[src/rtl/alu_mseq.sv]
// Handshaked integer ALU: single-cycle RV base ops plus iterative unsigned
// MUL/MULHU/DIVU/REMU (one bit per cycle), one operation in flight at a time.
module alu_mseq #(
  parameter int unsigned XLEN = 32
) (
  input  logic            clk,
  input  logic            reset,
  input  logic            in_valid,
  output logic            in_ready,
  input  logic [4:0]      op,
  input  logic [XLEN-1:0] rs1,
  input  logic [XLEN-1:0] rs2,
  output logic            out_valid,
  input  logic            out_ready,
  output logic [XLEN-1:0] rd,
  output logic            err,
  output logic            busy
);

  localparam int unsigned SHW = $clog2(XLEN);
  localparam int unsigned CW  = SHW + 1;

  typedef enum logic [1:0] {
    IDLE = 2'd0,
    BUSY = 2'd1,
    DONE = 2'd2
  } state_e;

  state_e          state_q;
  logic [XLEN-1:0] rd_q;
  logic            err_q;
  logic            valid_q;
  logic            busy_q;
  logic [CW-1:0]   cnt_q;
  logic [XLEN-1:0] acc_q;  // product high half / partial remainder
  logic [XLEN-1:0] lo_q;   // multiplier-product low half / dividend-quotient
  logic [XLEN-1:0] b_q;    // multiplicand / divisor
  logic            div_q;
  logic            hi_q;   // result comes from acc (MULHU, REMU)

  logic            accept;
  logic [SHW-1:0]  shamt;
  logic [XLEN-1:0] base_res;
  logic            base_err;
  logic            m_start;
  logic [XLEN:0]   mul_sum;
  logic [XLEN:0]   div_sh;
  logic            div_ge;
  logic [XLEN-1:0] step_acc;
  logic [XLEN-1:0] step_lo;
  logic [XLEN-1:0] fin_res;

  assign in_ready  = (state_q == IDLE) || (state_q == DONE && out_ready);
  assign accept    = in_valid && in_ready;
  assign rd        = rd_q;
  assign err       = err_q;
  assign out_valid = valid_q;
  assign busy      = busy_q;
  assign shamt     = rs2[SHW-1:0];

  // Decode: single-cycle result, or request to start an iterative op
  always_comb begin
    base_res = '0;
    base_err = 1'b0;
    m_start  = 1'b0;
    if (!op[4]) begin
      case (op[3:0])
        4'b0000: base_res = rs1 + rs2;
        4'b1000: base_res = rs1 - rs2;
        4'b0001: base_res = rs1 << shamt;
        4'b0010: base_res = XLEN'($signed(rs1) < $signed(rs2));
        4'b0011: base_res = XLEN'(rs1 < rs2);
        4'b0100: base_res = rs1 ^ rs2;
        4'b0101: base_res = rs1 >> shamt;
        4'b1101: base_res = XLEN'($signed(rs1) >>> shamt);
        4'b0110: base_res = rs1 | rs2;
        4'b0111: base_res = rs1 & rs2;
        default: base_err = 1'b1;
      endcase
    end else begin
      case (op[3:0])
        4'b0000, 4'b0011: m_start = 1'b1;
        4'b0101: begin
          if (rs2 == '0) base_res = '1;
          else           m_start  = 1'b1;
        end
        4'b0111: begin
          if (rs2 == '0) base_res = rs1;
          else           m_start  = 1'b1;
        end
        default: base_err = 1'b1;
      endcase
    end
  end

  // One shift-add or restoring shift-subtract step
  always_comb begin
    mul_sum  = {1'b0, acc_q} + (lo_q[0] ? {1'b0, b_q} : '0);
    div_sh   = {acc_q, lo_q[XLEN-1]};
    div_ge   = (div_sh >= {1'b0, b_q});
    step_acc = mul_sum[XLEN:1];
    step_lo  = {mul_sum[0], lo_q[XLEN-1:1]};
    if (div_q) begin
      step_acc = div_ge ? XLEN'(div_sh - {1'b0, b_q}) : div_sh[XLEN-1:0];
      step_lo  = {lo_q[XLEN-2:0], div_ge};
    end
    fin_res = hi_q ? step_acc : step_lo;
  end

  always_ff @(posedge clk or posedge reset) begin
    if (reset) begin
      state_q <= IDLE;
      rd_q    <= '0;
      err_q   <= 1'b0;
      valid_q <= 1'b0;
      busy_q  <= 1'b0;
      cnt_q   <= '0;
      acc_q   <= '0;
      lo_q    <= '0;
      b_q     <= '0;
      div_q   <= 1'b0;
      hi_q    <= 1'b0;
    end else begin
      case (state_q)
        IDLE, DONE: begin
          if (accept) begin
            if (m_start) begin
              state_q <= BUSY;
              busy_q  <= 1'b1;
              valid_q <= 1'b0;
              err_q   <= 1'b0;
              cnt_q   <= CW'(XLEN);
              acc_q   <= '0;
              lo_q    <= rs1;
              b_q     <= rs2;
              div_q   <= op[2];
              hi_q    <= op[1];
            end else begin
              state_q <= DONE;
              valid_q <= 1'b1;
              rd_q    <= base_res;
              err_q   <= base_err;
            end
          end else if (state_q == DONE && out_ready) begin
            state_q <= IDLE;
            valid_q <= 1'b0;
          end
        end
        BUSY: begin
          acc_q <= step_acc;
          lo_q  <= step_lo;
          cnt_q <= cnt_q - CW'(1);
          if (cnt_q == CW'(1)) begin
            state_q <= DONE;
            busy_q  <= 1'b0;
            valid_q <= 1'b1;
            rd_q    <= fin_res;
            err_q   <= 1'b0;
          end
        end
        default: begin
          state_q <= IDLE;
          valid_q <= 1'b0;
          busy_q  <= 1'b0;
        end
      endcase
    end
  end

endmodule

[config.mk]
export PLATFORM = asap7
export DESIGN_NAME = alu_mseq
export DESIGN_NICKNAME = d
export VERILOG_FILES = /design/src/rtl/alu_mseq.sv
export SDC_FILE = /design/constraint.sdc
export NUM_CORES = 1
export LEC_CHECK = 0
export BUFFER_PORTS_ARGS = -buffer_cell BUFx2_ASAP7_75t_R
export CAP_MARGIN = 20
export CORE_AREA = 1 1 28.4 28.6
export CORNER = BC
export CTS_CLUSTER_SIZE = 28
export DETAILED_ROUTE_END_ITERATION = 10
export DIE_AREA = 0 0 29.4 29.6
export PLACE_DENSITY_LB_ADDON = 0.05
export RECOVER_POWER = 100
export SKIP_LAST_GASP = 1
export SYNTH_ARGS = -nofsm -noshare
export SYNTH_HDL_FRONTEND = slang
export SYNTH_SLANG_ARGS = --single-unit
[constraint.sdc]
# times in ps, capacitances in fF
create_clock -name clk -period 600 [get_ports clk]
set_clock_uncertainty 5 [all_clocks]
set_input_delay 60 -clock clk [delete_from_list [all_inputs] [get_ports clk]]
set_output_delay 60 -clock clk [all_outputs]
set_load 1 [all_outputs]
==> impl_metrics.env, run 1 <==
export IMPL_outcome="finished with violations"
export IMPL_violations="capacitance limit, slew limit"
export IMPL_io_pins=109
export IMPL_reg2reg_launch_point="acc_q[9]"
export IMPL_detailedPlacementHpwl_um=10000
export IMPL_clkPwrFrac_pct=11.2
export IMPL_drive_above_1_share_pct=39.8
export IMPL_clockBufferDepth=2
export IMPL_synth_area_sq_um=372
export IMPL_yosysSeqAreaShare_pct=14.3
export IMPL_final_setup_viol_count=0
export IMPL_synth_warning_count=1
export IMPL_post_cts_setup_buffers=0
export IMPL_via_count=33600
export IMPL_m4_length_um=1580
export IMPL_height_of_the_chip_um=29.6
export IMPL_place_gp_congestion=0.692
export IMPL_syn2layout_area_growth_pct=2.39
export IMPL_synth_top_flop_cell="DFFASRHQNx1_ASAP7_75t_R"
export IMPL_seqPwrFrac_pct=20.3
export IMPL_m3WireLength_um=6460
export IMPL_cp_startpoint="acc_q[9]"
export IMPL_detail_route_drc_violations=0
export IMPL_route_detailed_wl_per_inst_um=3.66
export IMPL_cp_dominant_cell_by_count="OA211x2_ASAP7_75t_R"
export IMPL_drv_cap=1
export IMPL_clock_latency_ps=64
export IMPL_dieArea_sq_um=870
export IMPL_synth_avg_cell_area_sq_um=0.114
export IMPL_cts_htree_levels=4
export IMPL_cts_made_buffers=17
export IMPL_die_width_um=29.4
export IMPL_global_route_usage_total_pct=17.1
export IMPL_syn_instance_count=3250
export IMPL_cts_reportedPaths_clkPinSlew_ps=13
export IMPL_p_int_mw=2.31
export IMPL_maxSlewViolCount=117
export IMPL_critical_r2r_capture="rd[25]"
export IMPL_floorplan_core_area_sq_um=745
export IMPL_timing_fmax_ghz=2.04
export IMPL_drt_total_wl_um=12900
export IMPL_num_antenna_cells=0
export IMPL_relative_max_transition_margin_pct=-40.2
export IMPL_ff2ff_path_depth=11
export IMPL_routed_via_density=9.57
export IMPL_start_util_pct=49.9
export IMPL_cts_root_buf="BUFx8_ASAP7_75t_R"
export IMPL_post_route_util_pct=51.1
export IMPL_worst_hold_path_type="input port to flip-flop"
export IMPL_worst_slew_pin_transition_ps=448
export IMPL_final_period_utilization_pct=81.6
export IMPL_most_common_layout_cells="393 x AO21x1_ASAP7_75t_R, 252 x AND2x2_ASAP7_75t_R, 226 x INVx1_ASAP7_75t_R"
export IMPL_m2_wire_length_um=4310
export IMPL_pwr_density_cell_nw_per_um2=11300
export IMPL_finalCriticalPeriod_ps=489
export IMPL_grt_setup_unrepaired="no"
export IMPL_post_cts_resized_instances=0
export IMPL_power_combinational_fraction_pct=68.6
export IMPL_number_of_different_library_cells_in_the_post_synthesis_netlist=54
export IMPL_via_count_of_the_first_global_routing_pass=28600
export IMPL_dpl_cell_area_sq_um=373
export IMPL_layout_commonest_cell="AO21x1_ASAP7_75t_R"
export IMPL_hold_viol_final=0
export IMPL_wire_length_of_the_first_global_routing_pass_um=18100
export IMPL_sw_frac_of_total_pct=46.3
export IMPL_detailedRoute_firstIterationViolations=943
export IMPL_synth_seq_cells=140
export IMPL_criticalPathCategory="flip-flop to flip-flop"
export IMPL_worst_r2r_setup_slack_ps=111
export IMPL_grt_ovfl_total=0
export IMPL_design_final_nets=3327
export IMPL_portBuffers=108
export IMPL_numClockSinks=140
export IMPL_total_negative_slack_ps=0
export IMPL_worst_ep_arrival_time_ps=529
export IMPL_worstSetupEndpoint="rd[25]"
export IMPL_dr_pass1_iters=4
export IMPL_rows=101
export IMPL_worst_ir_drop_vdd_mv=5.70
export IMPL_worst_path_largest_cell_delay_ps=74
export IMPL_cpMaxStageDelayCell="DFFASRHQNx1_ASAP7_75t_R"
export IMPL_endpoint_kind="flip-flop"
export IMPL_fill_cells=4224
export IMPL_pin_count_of_the_biggest_net_entering_global_routing=119
export IMPL_ctsHoldBuffers=0
export IMPL_place_worst_setup_slack_ps=142
export IMPL_timing_critical_path_cells="INVx1 -> AO22x1 -> AO221x1 -> OA211x2 -> AND2x2 -> OAI21x1 -> NAND2x1 -> OA221x2 -> OA211x2 -> AO211x2 -> AOI22x1"
export IMPL_cts_tree="done"
export IMPL_setup_ws_ps=111
export IMPL_leakage_power_summed_over_all_cells_nw=236
export IMPL_antenna_violating_nets_post_route=0
export IMPL_critical_path_required_ps=640
export IMPL_path_max_fanout=18
export IMPL_netSwitchingPower_mw=1.99
export IMPL_async_reset_ff_share_pct=100
export IMPL_kind_of_start_point_of_the_critical_path="flip-flop"
export IMPL_stdcell_area_sq_um=381
==> state kept, by name (all words and copies together) (netlist names) <==
signal,cells
hi_q,1
rd,32
state_q,2
cnt_q,6
lo_q,32
busy,1
div_q,1
b_q,32
err,1
acc_q,32
==> worst min path at each step <==
stage / from / to / slack (ps) / depth (start not counted)
5_1_grt: out_ready / state_q[1] / 10 / 3
6_report: out_ready / state_q[1] / 12 / 3
2_1_floorplan: rd[11] / rd[11] / 32 / 1
3_3_place_gp: rd[11] / rd[11] / 33 / 1
3_5_place_dp: rd[11] / rd[11] / 34 / 1
4_1_cts: out_ready / state_q[1] / 7 / 3
==> power groups by stage <==
stage               Sequential, mW  Combinational [mW]  Clock (mW)
finish                       0.871                2.95       0.480
CTS                          0.865                2.91       0.483
floorplan                    0.668                2.78           0
global placement             0.868                2.89           0
detailed placement           0.871                2.90           0
global route                 0.883                3.03       0.494
==> cell families after synthesis <==
logic type      after synthesis  synth area share, %
buf+inv                     532                 9.16
fa+ha+maj                    68                 2.50
xor+xnor                    210                 9.10
flops                       140                 14.3
compound gates             1303                 40.6
simple gates                996                 24.4
other cells                   1               0.0118
==> cell type report <==
cell class | count | area, sq um | area share [%]
clock inverters | 14 | 3.00 | 0.789
tie cells | 140 | 6.12 | 1.61
well taps | 253 | 7.38 | 1.94
multi-input cells | 2577 | 284 | 74.7
repair buffers | 144 | 11.3 | 2.96
clock buffers | 18 | 5.38 | 1.41
flip-flops and latches | 140 | 53.1 | 13.9
inverters | 229 | 10.1 | 2.64
==> synthesized netlist by cell type, types with 8 or more instances <==
cell type	number	share of area, %
AND2x2_ASAP7_75t_R	251	5.9
AND3x1_ASAP7_75t_R	96	2.3
AND4x1_ASAP7_75t_R	32	0.88
AO211x2_ASAP7_75t_R	10	0.63
AO21x1_ASAP7_75t_R	393	9.2
AO221x1_ASAP7_75t_R	72	2.8
AO222x2_ASAP7_75t_R	20	0.94
AO22x1_ASAP7_75t_R	25	0.88
AO31x2_ASAP7_75t_R	13	0.82
AO32x1_ASAP7_75t_R	55	1.7
AOI211x1_ASAP7_75t_R	32	1.5
AOI21x1_ASAP7_75t_R	90	2.8
AOI221x1_ASAP7_75t_R	10	0.55
AOI22x1_ASAP7_75t_R	18	0.71
BUFx2_ASAP7_75t_R	251	4.9
BUFx3_ASAP7_75t_R	29	0.68
BUFx4f_ASAP7_75t_R	11	0.35
BUFx6f_ASAP7_75t_R	11	0.43
DFFASRHQNx1_ASAP7_75t_R	140	14
INVx1_ASAP7_75t_R	225	2.6
MAJx2_ASAP7_75t_R	63	2.2
NAND2x1_ASAP7_75t_R	218	5.1
NAND3x1_ASAP7_75t_R	10	0.43
NOR2x1_ASAP7_75t_R	126	3.0
NOR3x1_ASAP7_75t_R	10	0.43
OA211x2_ASAP7_75t_R	214	6.7
OA21x2_ASAP7_75t_R	189	5.2
OA22x2_ASAP7_75t_R	30	1.2
OA31x2_ASAP7_75t_R	11	0.65
OAI21x1_ASAP7_75t_R	77	2.4
OAI22x1_ASAP7_75t_R	34	1.3
OR2x2_ASAP7_75t_R	96	2.3
OR3x1_ASAP7_75t_R	101	2.4
OR4x1_ASAP7_75t_R	31	0.85
OR5x1_ASAP7_75t_R	8	0.25
XNOR2x1_ASAP7_75t_R	9	0.42
XNOR2x2_ASAP7_75t_R	152	6.6
XOR2x2_ASAP7_75t_R	49	2.1
==> worst max-delay path, delay by kind of cell, from the launching register on <==
family	cells	cell delay (ps)
AOI/OAI and AO/OA	8	248
buffers and inverters	1	37
DFF	1	74
and+or+nand+nor	2	85
==> per-stage QoR <==
| step | cells | power [mW] | hold slack, ps |
|---|---|---|---|
| after global placement | 3481 | 3.75 | 33.5 |
| after floorplan | 3389 | 3.45 | 32.2 |
| after global routing | 3515 | 4.41 | 9.59 |
| final | 3515 | 4.30 | 12.0 |
| after detailed placement | 3483 | 3.77 | 34.0 |
| after CTS | 3515 | 4.26 | 7.27 |
==> metal layers <==
layer	global-route usage, %	vias up	part of all wire [%]
M3	36.6	2792	50
M5	4.22	13	3.8
M1	-	11600	-
M7	0.272	-	0.18
M6	0.0919	9	0.085
M4	4.12	318	12
M2	37.7	18900	33
Power figures use the tool's default switching activity.
==> run 2: changes to the inputs <==
==> constraint.sdc (replaced) <==
# times in ps, capacitances in fF
create_clock -name clk -period 390 [get_ports clk]
set_clock_uncertainty 5 [all_clocks]
set_input_delay 39 -clock clk [delete_from_list [all_inputs] [get_ports clk]]
set_output_delay 39 -clock clk [all_outputs]
set_load 1 [all_outputs]
==> impl_metrics.env, run 2 (synthesis results as in run 1) <==
export IMPL_layout_commonest_cell="AO21x1_ASAP7_75t_R"
export IMPL_height_of_the_chip_um=29.6
export IMPL_criticalPathCategory="flip-flop to flip-flop"
export IMPL_cts_made_buffers=17
export IMPL_pin_count_of_the_biggest_net_entering_global_routing=119
export IMPL_antenna_violating_nets_post_route=0
export IMPL_worst_slew_pin_transition_ps=241
export IMPL_clock_latency_ps=67
export IMPL_cts_reportedPaths_clkPinSlew_ps=11
export IMPL_clockBufferDepth=2
export IMPL_detailedPlacementHpwl_um=10500
export IMPL_endpoint_kind="flip-flop"
export IMPL_start_util_pct=49.9
export IMPL_most_common_layout_cells="393 x AO21x1_ASAP7_75t_R, 251 x AND2x2_ASAP7_75t_R, 225 x INVx1_ASAP7_75t_R"
export IMPL_route_detailed_wl_per_inst_um=3.59
export IMPL_critical_path_required_ps=436
export IMPL_total_negative_slack_ps=0
export IMPL_power_combinational_fraction_pct=73.0
export IMPL_grt_setup_unrepaired="no"
export IMPL_global_route_usage_total_pct=17.6
export IMPL_cts_root_buf="BUFx8_ASAP7_75t_R"
export IMPL_drv_cap=0
export IMPL_timing_hold_ws_ps=3.16
export IMPL_design_final_nets=3489
export IMPL_io_pins=109
export IMPL_pwr_density_cell_nw_per_um2=17400
export IMPL_outcome="finished, final reports clean"
export IMPL_hold_viol_final=0
export IMPL_floorplan_core_area_sq_um=745
export IMPL_portBuffers=108
export IMPL_worst_ir_drop_vdd_mv=9.06
export IMPL_num_antenna_cells=0
export IMPL_rows=101
export IMPL_p_int_mw=3.75
export IMPL_worst_ep_arrival_time_ps=434
export IMPL_timing_fmax_ghz=2.58
export IMPL_timing_critical_path_buf_inv=3
export IMPL_maxSlewViolCount=0
export IMPL_worst_hold_path_type="input port to flip-flop"
export IMPL_crit_family="buffers and inverters"
export IMPL_final_setup_viol_count=0
export IMPL_wire_length_of_the_first_global_routing_pass_um=18600
export IMPL_dieArea_sq_um=870
export IMPL_timing_critical_path_cells="INVx1 -> NOR2x1 -> AND2x2 -> BUFx2 -> NOR2x1 -> AO21x1 -> BUFx2 -> AO222x2"
export IMPL_detailedRoute_firstIterationViolations=964
export IMPL_relative_max_transition_margin_pct=24.7
export IMPL_path_max_fanout=41
export IMPL_via_count=34700
export IMPL_die_width_um=29.4
export IMPL_seqPwrFrac_pct=15.9
export IMPL_via_count_of_the_first_global_routing_pass=29300
export IMPL_numClockSinks=140
export IMPL_kind_of_start_point_of_the_critical_path="flip-flop"
export IMPL_drt_total_wl_um=13200
export IMPL_fill_cells=4326
export IMPL_final_period_utilization_pct=99.4
export IMPL_dr_pass1_iters=4
export IMPL_cpMaxStageDelayCell="DFFASRHQNx1_ASAP7_75t_R"
export IMPL_routed_via_density=9.43
export IMPL_cts_htree_levels=4
export IMPL_cts_tree="done"
export IMPL_worst_path_largest_cell_delay_ps=63
export IMPL_drive_above_1_share_pct=42.7
export IMPL_sw_frac_of_total_pct=45.3
export IMPL_syn2layout_area_growth_pct=6.08
export IMPL_grt_ovfl_total=0
export IMPL_finalCriticalPeriod_ps=388
export IMPL_detail_route_drc_violations=0
export IMPL_leakage_power_summed_over_all_cells_nw=250
export IMPL_place_gp_congestion=0.699
export IMPL_clkPwrFrac_pct=11.1
export IMPL_netSwitchingPower_mw=3.10
[run 2: changes by cell type in the layout (fill, tap and decap cells not counted), moves of 2 or more]
cell                      before  now
BUFx12_ASAP7_75t_R             1    3
BUFx2_ASAP7_75t_R            119  143
BUFx3_ASAP7_75t_R             21  142
BUFx6f_ASAP7_75t_R             4   22
CKINVDCx5p33_ASAP7_75t_R       4    0
CKINVDCx6p67_ASAP7_75t_R       3    0
INVx4_ASAP7_75t_R              1    3
[run 2: path summary, 6_finish.rpt]
path                       slack (ps)       to  cells past startpoint  startpoint
hold reg to reg                    35    rd[4]                      1       rd[4]
hold / removal                      3   b_q[8]                      2      rs2[8]
setup / recovery                    2  lo_q[0]                      8  state_q[0]
min in group asynchronous          36  lo_q[6]                      4       reset
max in group asynchronous         203    div_q                      5       reset
setup reg to reg                    2  lo_q[0]                      8  state_q[0]
[run 2: through the flow]
stage                     worst slack, ps  utilization [%]  total power [mW]  cells  cell area (sq um)
after global placement               3.71             51.8              5.98   3623                386
after detailed placement             5.33             51.8              5.99   3623                386
after floorplan                     -1.65                -              5.33   3389                378
final                                2.37             52.9              6.85   3677                394
after CTS                            2.19             53.0              6.79   3674                395
after global routing                0.351             52.9              7.01   3677                394
[run 2: what timing repair did]
item                                    CTS  global route
endpoints found under the setup margin    1            10
pin swaps                                 1             0
hold buffers                             15             2
gates resized for setup                   0             2
hold endpoints to repair                 34             2
setup buffers                             4             1
[run 2: power groups by stage]
| stage | logic, mW | clock network, mW | registers (mW) |
|---|---|---|---|
| after floorplan | 4.30 | 0 | 1.03 |
| after global placement | 4.88 | 0 | 1.10 |
| after detailed placement | 4.90 | 0 | 1.10 |
| after CTS | 4.94 | 0.763 | 1.09 |
| after global routing | 5.13 | 0.779 | 1.10 |
| final | 5.00 | 0.760 | 1.09 |
[run 2: layout make-up]
class	count	area (sq um)	share of cell area [%]
clock buffer	22	6.15	1.56
clock inverter	10	0.948	0.240
inverter	229	10.1	2.56
multi-input combinational	2577	285	72.2
sequential	140	53.1	13.5
tap	253	7.38	1.87
tie	140	6.12	1.55
timing repair buffer	306	26.0	6.60
[run 2: routing by layer]
| layer | global-route usage [%] | up-vias | routed length, um |
|---|---|---|---|
| M1 | - | 11900 | - |
| M7 | 0.207 | - | 17 |
| M6 | 0 | 6 | 0 |
| M2 | 39.0 | 19500 | 4410 |
| M5 | 4.95 | 4 | 561 |
| M3 | 37.9 | 2930 | 6700 |
| M4 | 3.05 | 331 | 1520 |
==> run 3: changes to the inputs <==
--- a/config.mk
+++ b/config.mk
@@ -5,13 +5,13 @@
 export SDC_FILE = /design/constraint.sdc
 export NUM_CORES = 1
 export LEC_CHECK = 0
+export ABC_AREA = 1
 export BUFFER_PORTS_ARGS = -buffer_cell BUFx2_ASAP7_75t_R
 export CAP_MARGIN = 20
-export CORE_AREA = 1 1 28.4 28.6
+export CORE_AREA = 1 1 30 30.2
 export CORNER = BC
-export CTS_CLUSTER_SIZE = 28
 export DETAILED_ROUTE_END_ITERATION = 10
-export DIE_AREA = 0 0 29.4 29.6
+export DIE_AREA = 0 0 31 31.2
 export PLACE_DENSITY_LB_ADDON = 0.05
 export RECOVER_POWER = 100
 export SKIP_LAST_GASP = 1
==> impl_metrics.env, run 3 <==
export IMPL_cts_htree_levels=4
export IMPL_cts_made_buffers=17
export IMPL_via_count_of_the_first_global_routing_pass=30900
export IMPL_detailedRoute_firstIterationViolations=637
export IMPL_final_period_utilization_pct=96.0
export IMPL_grt_ovfl_total=0
export IMPL_drive_above_1_share_pct=19.6
export IMPL_pin_count_of_the_biggest_net_entering_global_routing=71
export IMPL_post_route_util_pct=52.3
export IMPL_dr_pass1_iters=6
export IMPL_hold_viol_final=0
export IMPL_detailedPlacementHpwl_um=12500
export IMPL_synth_area_sq_um=415
export IMPL_floorplan_core_area_sq_um=836
export IMPL_num_antenna_cells=0
export IMPL_clockBufferDepth=2
export IMPL_hold_path_startpoint="rs2[28]"
export IMPL_fin_total_pwr_mw=1.96
export IMPL_timing_hold_ws_ps=7.50
export IMPL_maxSlewViolCount=9
export IMPL_m3WireLength_um=7630
export IMPL_drt_total_wl_um=14800
export IMPL_dieArea_sq_um=967
export IMPL_yosysSeqAreaShare_pct=12.8
export IMPL_cpMaxStageDelayCell="NOR2x1_ASAP7_75t_R"
export IMPL_pwr_density_cell_nw_per_um2=4480
export IMPL_global_route_usage_total_pct=18.0
export IMPL_syn2layout_area_growth_pct=5.39
export IMPL_worst_ir_drop_vdd_mv=2.83
export IMPL_path_max_fanout=31
export IMPL_most_common_layout_cells="565 x NAND2x1_ASAP7_75t_R, 529 x INVx1_ASAP7_75t_R, 507 x NOR2x1_ASAP7_75t_R"
export IMPL_post_synth_top_area_cell="OAI21x1_ASAP7_75t_R"
export IMPL_leakage_power_summed_over_all_cells_nw=285
export IMPL_critical_r2r_capture="rd[7]"
export IMPL_via_count=36200
export IMPL_relative_max_transition_margin_pct=-0.224
export IMPL_final_instance_count_excl_fill=4386
export IMPL_grt_setup_unrepaired="no"
export IMPL_worst_hold_path_type="input port to flip-flop"
export IMPL_portBuffers=108
export IMPL_outcome="finished with violations"
export IMPL_synth_top_cells_by_area="OAI21x1_ASAP7_75t_R 13%, DFFASRHQNx1_ASAP7_75t_R 13%, AOI21x1_ASAP7_75t_R 12%, NAND2x1_ASAP7_75t_R 12%, NOR2x1_ASAP7_75t_R 11%"
export IMPL_dp_cells=4347
export IMPL_async_reset_ff_share_pct=100
export IMPL_synth_seq_cells=140
export IMPL_violations="capacitance limit, slew limit"
export IMPL_critical_path_required_ps=432
export IMPL_antenna_violating_nets_post_route=0
export IMPL_cts_reportedPaths_clkPinSlew_ps=11
export IMPL_criticalPathCategory="flip-flop to flip-flop"
export IMPL_total_negative_slack_ps=0
export IMPL_detail_route_drc_violations=0
export IMPL_cts_tree="done"
export IMPL_share_of_the_synthesized_area_in_the_top_cell_type_pct=13.4
export IMPL_synth_avg_cell_area_sq_um=0.105
export IMPL_timing_hold_worst_path_depth=2
export IMPL_finalCriticalPeriod_ps=375
export IMPL_m4_length_um=1530
export IMPL_cp_dominant_cell_by_count="AOI21x1_ASAP7_75t_R"
export IMPL_timing_critical_path_cells="INVx1 -> NOR2x1 -> AOI21x1 -> AND2x2 -> NAND2x1 -> BUFx2 -> AOI21x1 -> AOI21x1"
export IMPL_worst_slew_pin_transition_ps=321
export IMPL_syn_instance_count=3939
export IMPL_worst_ep_arrival_time_ps=417
export IMPL_design_final_nets=4185
export IMPL_ff2ff_path_depth=8
export IMPL_cts_root_buf="BUFx8_ASAP7_75t_R"
export IMPL_post_synth_most_frequent_cells="565 x NAND2x1_ASAP7_75t_R, 532 x INVx1_ASAP7_75t_R, 507 x NOR2x1_ASAP7_75t_R, 478 x OAI21x1_ASAP7_75t_R, 442 x AOI21x1_ASAP7_75t_R"
export IMPL_fill_cells=5280
export IMPL_drv_cap=1
export IMPL_routed_via_density=8.25
export IMPL_cp_startpoint="state_q[1]"
export IMPL_min_to="b_q[28]"
export IMPL_numClockSinks=140
export IMPL_worst_path_largest_cell_delay_ps=82
export IMPL_clock_latency_ps=65
export IMPL_synth_warning_count=1
export IMPL_crit_family="simple AND/OR/NAND/NOR gates"
export IMPL_rows=107
export IMPL_kind_of_start_point_of_the_critical_path="flip-flop"
export IMPL_reg2reg_launch_point="state_q[1]"
export IMPL_layout_commonest_cell="NAND2x1_ASAP7_75t_R"
export IMPL_final_setup_viol_count=0
export IMPL_endpoint_kind="flip-flop"
export IMPL_io_pins=109
export IMPL_timing_critical_path_buf_inv=2
export IMPL_start_util_pct=49.7
export IMPL_wire_length_of_the_first_global_routing_pass_um=20600
export IMPL_die_width_um=31
export IMPL_synth_top_flop_cell="DFFASRHQNx1_ASAP7_75t_R"
export IMPL_m2_wire_length_um=5020
export IMPL_timing_fmax_ghz=2.67
export IMPL_route_detailed_wl_per_inst_um=3.37
export IMPL_height_of_the_chip_um=31.2
export IMPL_number_of_different_library_cells_in_the_post_synthesis_netlist=47
export IMPL_worst_r2r_setup_slack_ps=15
export IMPL_place_gp_congestion=0.698
export IMPL_yosys_cell_count_top_type="NAND2x1_ASAP7_75t_R"
## run 3: routing by layer
layer | GRT usage [%] | vias to the layer above | share of wire (%)
M1 | - | 13000 | -
M2 | 39.1 | 20400 | 34
M7 | 0 | - | 0
M5 | 4.79 | 0 | 4.0
M4 | 3.72 | 251 | 10
M3 | 39.5 | 2479 | 52
M6 | 0 | 0 | 0
## run 3: repair_timing
action,in CTS,in global routing
resized for setup,0,0
endpoints found under the hold margin,26,0
hold buffers,9,0
setup buffers,0,0
## run 3: power breakdown
part | internal [mW] | total (mW) | switching [mW]
sequential | 0.377 | 0.377 | 0
clock | 0.470 | 0.743 | 0.273
combinational | 0.268 | 0.841 | 0.572
total | 1.12 | 1.96 | 0.845
## run 3: how the worst max path moves through the flow
stage                   to  slack (ps)  cells after the start
detailed placement  rd[26]          46                     16
global placement    rd[16]          50                     16
global route         rd[7]          13                      8
floorplan           rd[27]          31                     16
finish               rd[7]          15                      8
CTS                 rd[20]          38                     16
## run 3: cell type report
type / count / area [sq um] / area share, %
inverters: 536 / 23.6 / 5.39
multi-input cells: 3067 / 323 / 73.8
clock buffers: 22 / 6.25 / 1.43
tie cells: 140 / 6.12 / 1.40
clock inverters: 8 / 0.685 / 0.157
well taps: 268 / 7.81 / 1.79
flip-flops and latches: 140 / 53.1 / 12.1
repair buffers: 205 / 17.0 / 3.87
## run 3: cell families after synthesis
kind of cell             count (synthesis)  share of synthesized area, %
buffers and inverters                  731                          9.39
AO/OA/AOI/OAI                         1446                          38.9
other                                    1                        0.0105
AND/OR/NAND/NOR                       1446                          32.1
adder cells (fa/ha/maj)                 12                         0.467
XOR/XNOR                               163                          6.32
flip-flops                             140                          12.8
## run 3: stage by stage
step / cell area (sq um) / setup slack, ps
after floorplan: 421 / 31.3
after global placement: 431 / 50.5
after detailed placement: 431 / 46.4
after CTS: 438 / 37.6
after global routing: 438 / 12.7
final: 438 / 15.5
